$ cat config.mk
export PLATFORM = asap7
export DESIGN_NAME = csa1
export DESIGN_NICKNAME = d
export VERILOG_FILES = /design/src/rtl/csa1.sv
export SDC_FILE = /design/constraint.sdc
export NUM_CORES = 1
export LEC_CHECK = 0
export BUFFER_PORTS_ARGS = -buffer_cell BUFx4_ASAP7_75t_R
export CAP_MARGIN = 5
export CORE_UTILIZATION = 58
export CORNER = TC
export CTS_CLUSTER_SIZE = 14
export DETAILED_ROUTE_END_ITERATION = 7
export HOLD_SLACK_MARGIN = 3.0
export PLACE_DENSITY = 0.95
export RECOVER_POWER = 50
export SLEW_MARGIN = 0
export SYNTH_ARGS = -nofsm -noshare
export SYNTH_HDL_FRONTEND = slang
export SYNTH_SLANG_ARGS = --single-unit
$ cat constraint.sdc
# times in ps, capacitances in fF
create_clock -name clk -period 550 [get_ports clk]
set_input_delay 27.5 -clock clk [delete_from_list [all_inputs] [get_ports clk]]
set_output_delay 27.5 -clock clk [all_outputs]
set_load 1 [all_outputs]
$ cat src/rtl/csa1.sv
// Two-stage pipelined three-operand adder: 3:2 carry-save compressor, then a carry-propagate add.
// Define CSA1_COUT_EN to add the 2-bit COUT port carrying bits WIDTH+1:WIDTH of the true sum.
module csa1 #(
    parameter int WIDTH = 64
) (
    input  logic             clk,
    input  logic             rst,
    input  logic             in_valid,
    input  logic [WIDTH-1:0] A,
    input  logic [WIDTH-1:0] B,
    input  logic [WIDTH-1:0] C,
    output logic             out_valid,
    output logic [WIDTH-1:0] S
`ifdef CSA1_COUT_EN
    ,
    output logic [1:0]       COUT
`endif
);

    // Stage 1 combinational compressor outputs
    logic [WIDTH-1:0] ps_next;
    logic [WIDTH-1:0] pc_next;

    // Stage 1 registers
    logic [WIDTH-1:0] ps_reg;
    logic [WIDTH-1:0] pc_reg;
    logic             v1_reg;

    // Stage 2 registers
    logic [WIDTH-1:0] s_reg;
    logic             out_valid_reg;

    assign pc_next[0] = 1'b0;

    // Per-column full adder; the carry of column gi lands in column gi+1.
    for (genvar gi = 0; gi < WIDTH; gi++) begin : g_col
        assign ps_next[gi] = A[gi] ^ B[gi] ^ C[gi];
        if (gi < WIDTH - 1) begin : g_carry
            assign pc_next[gi+1] = (A[gi] & B[gi]) | (A[gi] & C[gi]) | (B[gi] & C[gi]);
        end
    end

`ifdef CSA1_COUT_EN
    logic       pc_top_next;
    logic       pc_top_reg;
    logic [WIDTH:0] add_full;
    logic [1:0] cout_next;
    logic [1:0] cout_reg;

    assign pc_top_next = (A[WIDTH-1] & B[WIDTH-1]) | (A[WIDTH-1] & C[WIDTH-1])
                       | (B[WIDTH-1] & C[WIDTH-1]);
    assign add_full    = {1'b0, ps_reg} + {1'b0, pc_reg};
    // Upper two bits of the true sum: stage-2 carry plus the MSB column carry.
    assign cout_next   = {1'b0, add_full[WIDTH]} + {1'b0, pc_top_reg};

    always_ff @(posedge clk) begin
        if (rst) begin
            pc_top_reg <= 1'b0;
            cout_reg   <= 2'd0;
        end else begin
            if (in_valid) begin
                pc_top_reg <= pc_top_next;
            end
            if (v1_reg) begin
                cout_reg <= cout_next;
            end
        end
    end

    assign COUT = cout_reg;
`endif

    always_ff @(posedge clk) begin
        if (rst) begin
            ps_reg        <= '0;
            pc_reg        <= '0;
            v1_reg        <= 1'b0;
            s_reg         <= '0;
            out_valid_reg <= 1'b0;
        end else begin
            v1_reg        <= in_valid;
            out_valid_reg <= v1_reg;
            // Data registers only move with valid data so S holds its last result.
            if (in_valid) begin
                ps_reg <= ps_next;
                pc_reg <= pc_next;
            end
            if (v1_reg) begin
                s_reg <= ps_reg + pc_reg;
            end
        end
    end

    assign S         = s_reg;
    assign out_valid = out_valid_reg;

endmodule

==> results.ini, run 1 <==
[sta]
hold_violations=0
setup_ws_ps=105
worst_pin_slew_ps=571
rsz0062_at_grt=no
fmax_mhz=2250
setup_tns_ps=0
relSlewSlack=-0.785
setup_violations=0
drv_slew=95
clock_skew_ps=7.90
fin_crit_ps=445
final.period_utilization=0.810

[clock_tree]
htree_levels=4
clk_latency_ps=91
cts_root_buffer=BUFx4
cts_tree=built
cts_inserted_buffers=17
clock-sinks=193
cts_buffer_depth=2
clkTransAtPathRegs_ps=21

[die]
num_rows=69
initial_core_util=0.593
die_h_um=21.0
ios=260
core_um2=352
die_x_um=21.0
fp.dieArea_um2=440

[routing]
dr_total_vias=15700
drtIter0Drc=452
drtAntennaViolNets=0
wl_per_cell_um=2.24
via_per_inst=7.74
drt-pass1-iter-count=4
drc_errors=0
wl_mm=4.55

[worst_hold_path]
worst_hold_path_type=in2reg
hold_depth=4

[yosys]
synth-compound-area-share=0.248
synthAdderAreaFrac=0.0890
async_reset_ff_frac=0
synth_ff_type=DFFHQNx1
synth_comb_area_leader=compound AO/OA/AOI/OAI gates
syn_nets=1928
yosys_warnings=1
ys_ff_latch=193
syn_area_per_cell_um2=0.125
synth-seq-area-share=0.270
synthesis.area_um2=209
synth_cell_types=40
synthSimpleGateAreaFrac=0.217
synth_cells=1669
synthXorXnorAreaFrac=0.0992

[worst_setup_path]
crit_slowest_cell=DFFHQNx1
crit_fanout=37
r2r-end=S[48]
crit-reg2reg-launch=v1_reg
endpoint_kind=flip-flop
crit_type=reg2reg
worst-r2r-setup-slack_ps=105
cpMostUsedCell=AND4x1
r2r_cells=5
cp.depth=5
crit_start=v1_reg
worstPathRequired_ps=624
cp_slowest_stage_delay_ps=171
path_cells=INVx2, BUFx3, AND4x1, INVx1, AND4x1
crit_path_end=S[48]
crit_buf_inv=3
critPathLaunchType=flip-flop
crit_arrival_ps=520
crit_family=buffers and inverters

[layout]
layout_common_cells=258 x BUFx4, 233 x INVx1, 231 x NAND2x1
area_growth_pct=14.9
layout_commonest_cell=BUFx4
drive_gt1_frac=0.456
finalNetCount=2139
post-route-util=0.681
diodes=0

[power_and_ir_drop]
switching_share=0.307
p_switching_mw=0.382
power.total_mw=1.25
p_seq_frac=0.403
combPwrFrac=0.320
p_leak_nw=210
p_per_area_mw_per_mm2=5200
internal_power_mw=0.864
peakVddDrop_v=0.00264
pwr-share-clk=0.277

[placement]
gp_congestion=0.601
port_buffers=259
place_ws_ps=123
hpwl_mm=3.60

[job]
cap_viol_max_count=1

[global_route]
grt-ovfl-total=0
grt_max_degree=113
grt_usage=0.125
grt_pass1_vias=14800
grt_pass1_wl_mm=7.16

[status]
status=finished, violations left
violations=max-capacitance violations, max-slew violations

## worst min-delay path by stage
stage	start	endpoint
3_3_place_gp	S[45]	S[45]
3_5_place_dp	S[46]	S[46]
5_1_grt	C[36]	ps_reg[36]
6_report	C[54]	ps_reg[54]
2_1_floorplan	rst	out_valid
4_1_cts	C[53]	ps_reg[53]
## synth_stat cells, drive strengths merged (46+ instances only)
master / n / area share
DFFHQN: 193 / 0.27
FA: 64 / 0.063
BUF: 77 / 0.028
OA211: 184 / 0.10
NAND2: 231 / 0.097
XNOR2: 53 / 0.042
OR2: 56 / 0.023
AO21: 55 / 0.023
XOR2: 75 / 0.058
INV: 234 / 0.049
AND2: 69 / 0.029
OA21: 56 / 0.027
AND4: 46 / 0.022
## timing repair
action                    in CTS  in global routing
hold buffers                   4                  1
setup buffers                  0                  0
resized for setup              0                  0
hold endpoints to repair      23                  1
## tightest hold or removal path, stage by stage
cell and delay, ps:
BUFx4 20, FAx1 14, NAND2x1 10, OA211x2 23
## per-stage QoR
stage               cell area [um2]  hold WS [ps]  instances
finish                          240          5.45       2028
global route                    240          3.01       2028
CTS                             240          3.65       2027
detailed placement              234          66.3       1994
global placement                234          65.8       1994
floorplan                       209          32.8       1669
## power by group through the flow
stage                     combinational [mW]  sequential [mW]  clock, mW
after floorplan                        0.308            0.503          0
after global placement                 0.388            0.514          0
after detailed placement               0.393            0.515          0
after CTS                              0.396            0.502      0.346
after global routing                   0.414            0.504      0.358
final                                  0.399            0.502      0.345
## layer usage
layer  vias up  share of wire  wire, um  global-route usage
M1        5943              -         -                   -
M2        8416           0.33      1510               0.269
M3        1144           0.52      2370               0.271
M4         195           0.11       489              0.0338
M5           2          0.037       170              0.0307
M6           0              0         0                   0
M7           -              0         0                   0
## cells by family (layout without fill, tap and decap cells)
| group | after synthesis | after routing |
|---|---|---|
| xor gates and xnor gates | 128 | 128 |
| DFF | 193 | 193 |
| AOI/OAI and AO/OA | 430 | 430 |
| buffers and inverters | 311 | 532 |
| and+or+nand+nor | 501 | 501 |
| adders and majority gates | 106 | 106 |
## layout make-up
class                      instances  area [um2]
inverter                         234        10.2
sequential                       193        56.3
clock buffer                      24        5.00
clock inverter                     5       0.437
timing repair buffer             269        27.5
tap                              138        4.02
fill                            1639         112
multi-input combinational       1165         136
Power figures use the tool's default switching activity.
==> run 2, diff against run 1 <==
ABC_AREA = 1   (was default)
CORE_UTILIZATION = 59   (was 58)
clock period = 419 ps   (was 550 ps; I/O delays follow)
==> results.ini, run 2 <==
[yosys]
syn_nets=2060  ; +6.8%
synth_common_cells=299 x AOI21x1, 225 x INVx1, 193 x DFFHQNx1
synth-seq-area-share=0.255  ; -0.0148
yosys_warnings=1  ; unchanged
synth_largest_type_area_fraction=0.255  ; -0.0148
synth_cell_types=26  ; -35%
async_reset_ff_frac=0  ; unchanged
synth.most_common_cell=AOI21x1
synthesis.area_um2=221  ; +5.8%
synth_ff_type=DFFHQNx1
synthTopCellsByArea=DFFHQNx1 25%, AOI21x1 16%, OAI21x1 9.8%
synth_area_leader_cell=DFFHQNx1
syn_area_per_cell_um2=0.123  ; -2.0%
ys_ff_latch=193  ; unchanged
synth_cells=1801  ; +7.9%

[worst_setup_path]
endpoint_kind=flip-flop
r2r_cells=11  ; +6
critPathLaunchType=primary input
worstPathRequired_ps=489  ; -135 ps
crit_fanout=127  ; +240%
worst-r2r-setup-slack_ps=56  ; -49 ps
r2r-end=S[39]
crit_type=in2reg
crit-reg2reg-launch=pc_reg[2]
crit_arrival_ps=468  ; -51 ps

[sta]
setup_violations=0  ; unchanged
hold_violations=0  ; unchanged
relSlewSlack=-0.146  ; +0.639
fin_crit_ps=398
drv_slew=100  ; +5.3%
fmax_mhz=2510
worst_hold_slack_ps=5.48  ; +0.0309 ps
worst_pin_slew_ps=367  ; -204 ps
clock_skew_ps=9.42  ; +1.52 ps
final.period_utilization=0.950
setup_tns_ps=0  ; unchanged
rsz0062_at_grt=no

[global_route]
grt-ovfl-total=0  ; unchanged
grt_pass1_vias=18600  ; +25%
grt_max_degree=128  ; +13%
grt_pass1_wl_mm=9.67  ; +35%
grt_usage=0.167  ; +0.0420

[clock_tree]
clock-sinks=193  ; unchanged
ctsResizeCount=0  ; unchanged
ctsHoldBuffers=438  ; +434
clk_latency_ps=93  ; +3 ps
cts_buffer_depth=2  ; unchanged
cts_tree=built
htree_levels=4  ; unchanged
cts_post_setup_buffers_inserted=0  ; unchanged
cts_root_buffer=BUFx4
cts_inserted_buffers=17  ; unchanged
clkTransAtPathRegs_ps=18  ; -4 ps

[routing]
drt-pass1-iter-count=4  ; unchanged
drtIter0Drc=346  ; -23%
wl_mm=6.79  ; +49%
wl_m3_mm=3.58  ; +51%
via_per_inst=7.36  ; -4.9%
wl_m4_um=873  ; +79%
drtAntennaViolNets=0  ; unchanged
top_layer=M7
wirelength_m2_mm=1.94  ; +29%
wl_per_cell_um=2.48  ; +11%
dr_total_vias=20100  ; +28%
drc_errors=0  ; unchanged

[power_and_ir_drop]
p_leak_nw=248  ; +18%
p_seq_frac=0.354  ; -0.049
p_per_area_mw_per_mm2=6290  ; +21%
pwr-share-clk=0.258  ; -0.019
internal_power_mw=1.19  ; +38%
peakVddDrop_v=0.00378  ; +43%
combPwrFrac=0.388  ; +0.068
p_switching_mw=0.657  ; +72%
switching_share=0.355  ; +0.0485

[layout]
regArea_um2=56.3  ; about the same
layout_common_cells=555 x BUFx2, 299 x AOI21x1, 259 x BUFx4
fill_cells=1458  ; -11%
drive_gt1_frac=0.423  ; -0.0328
layout_commonest_cell=BUFx2
diodes=0  ; unchanged
post-route-util=0.796  ; +0.115
finalNetCount=2835  ; +33%
area_growth_pct=33.3
multiInputGateArea_um2=149  ; +9.3%
final_cells=2731  ; +35%
stdcell_area_um2=294  ; +23%

[placement]
hpwl_mm=4.15  ; +15%
place_inst=2146  ; +7.6%
dpl_cell_area_um2=248  ; +5.8%
gp_congestion=0.640  ; +6.5%
port_buffers=259  ; unchanged

[die]
initial_core_util=0.597  ; +0.00476
die_h_um=21.3  ; +1.8%
num_rows=71  ; +2.9%
die_x_um=21.3  ; +1.8%
fp.dieArea_um2=456  ; +3.6%
ios=260  ; unchanged
core_um2=370  ; +5.0%

[worst_hold_path]
hold_depth=5  ; +1
worst_hold_path_type=in2reg
holdCritStartpoint=B[59]
hold_end=ps_reg[59]

[job]
cap_viol_max_count=1  ; unchanged

[status]
status=finished, violations left
violations=max-capacitance violations, max-slew violations

## run 2: cell count changes in the layout (fill, tap and decap cells not counted), moves of 42 or more
cell / change
AND2x2: -54
AND4x1: -46
AO21x1: +138
AOI21x1: +269
BUFx2: +549
MAJx2: -42
NAND2x1: -86
NOR2x1: +142
OA211x2: -184
OAI21x1: +161
OR2x2: -42
## run 2: how the worst max path moves through the flow
stage / start / end / slack, ps / depth (start not counted)
4_1_cts: pc_reg[2] / S[39] / 64 / 11
2_1_floorplan: pc_reg[2] / S[39] / 94 / 11
3_5_place_dp: pc_reg[2] / S[39] / 64 / 11
5_1_grt: in_valid / ps_reg[60] / 26 / 9
3_3_place_gp: pc_reg[2] / S[27] / 77 / 10
6_report: in_valid / ps_reg[60] / 21 / 9
## run 2: power groups by stage
stage / clock network [mW] / logic [mW] / registers [mW]
after detailed placement: 0 / 0.573 / 0.672
after floorplan: 0 / 0.439 / 0.665
after global routing: 0.486 / 0.739 / 0.658
final: 0.477 / 0.718 / 0.656
after global placement: 0 / 0.566 / 0.669
after CTS: 0.467 / 0.670 / 0.653
## run 2: cell type report
class,count,share of cell area
Multi-Input combinational cell,1304,0.507
Timing Repair Buffer,818,0.229
Sequential cell,193,0.191
Inverter,242,0.0370
Clock buffer,22,0.0155
Tap cell,142,0.0141
Clock inverter,10,0.00634
## run 2: logic make-up after synthesis
logic type      count (synthesis)  share of synthesized area
compound gates                718                      0.352
simple gates                  399                      0.175
buf+inv                       304                     0.0697
flops                         193                      0.255
xor+xnor                      123                     0.0899
fa+ha+maj                      64                     0.0592
## run 2: per-layer routing
layer	vias to the layer above	global-route usage
M6	4	0
M3	1817	0.368
M7	-	0
M4	357	0.0518
M1	7263	-
M2	10700	0.331
M5	13	0.0565
## run 2: through the flow
stage          power (mW)  setup slack (ps)
6_report             1.85              21.0
3_5_place_dp         1.24              64.4
3_3_place_gp         1.24              76.8
2_1_floorplan        1.10              93.7
5_1_grt              1.88              25.8
4_1_cts              1.79              63.9
## run 2: critical path, stage by stage
cell and delay, ps:
BUFx2 14, BUFx2 16, BUFx2 62, BUFx2 68, INVx3 15, BUFx3 96
AO21x1 66, AOI21x1 15, BUFx2 25
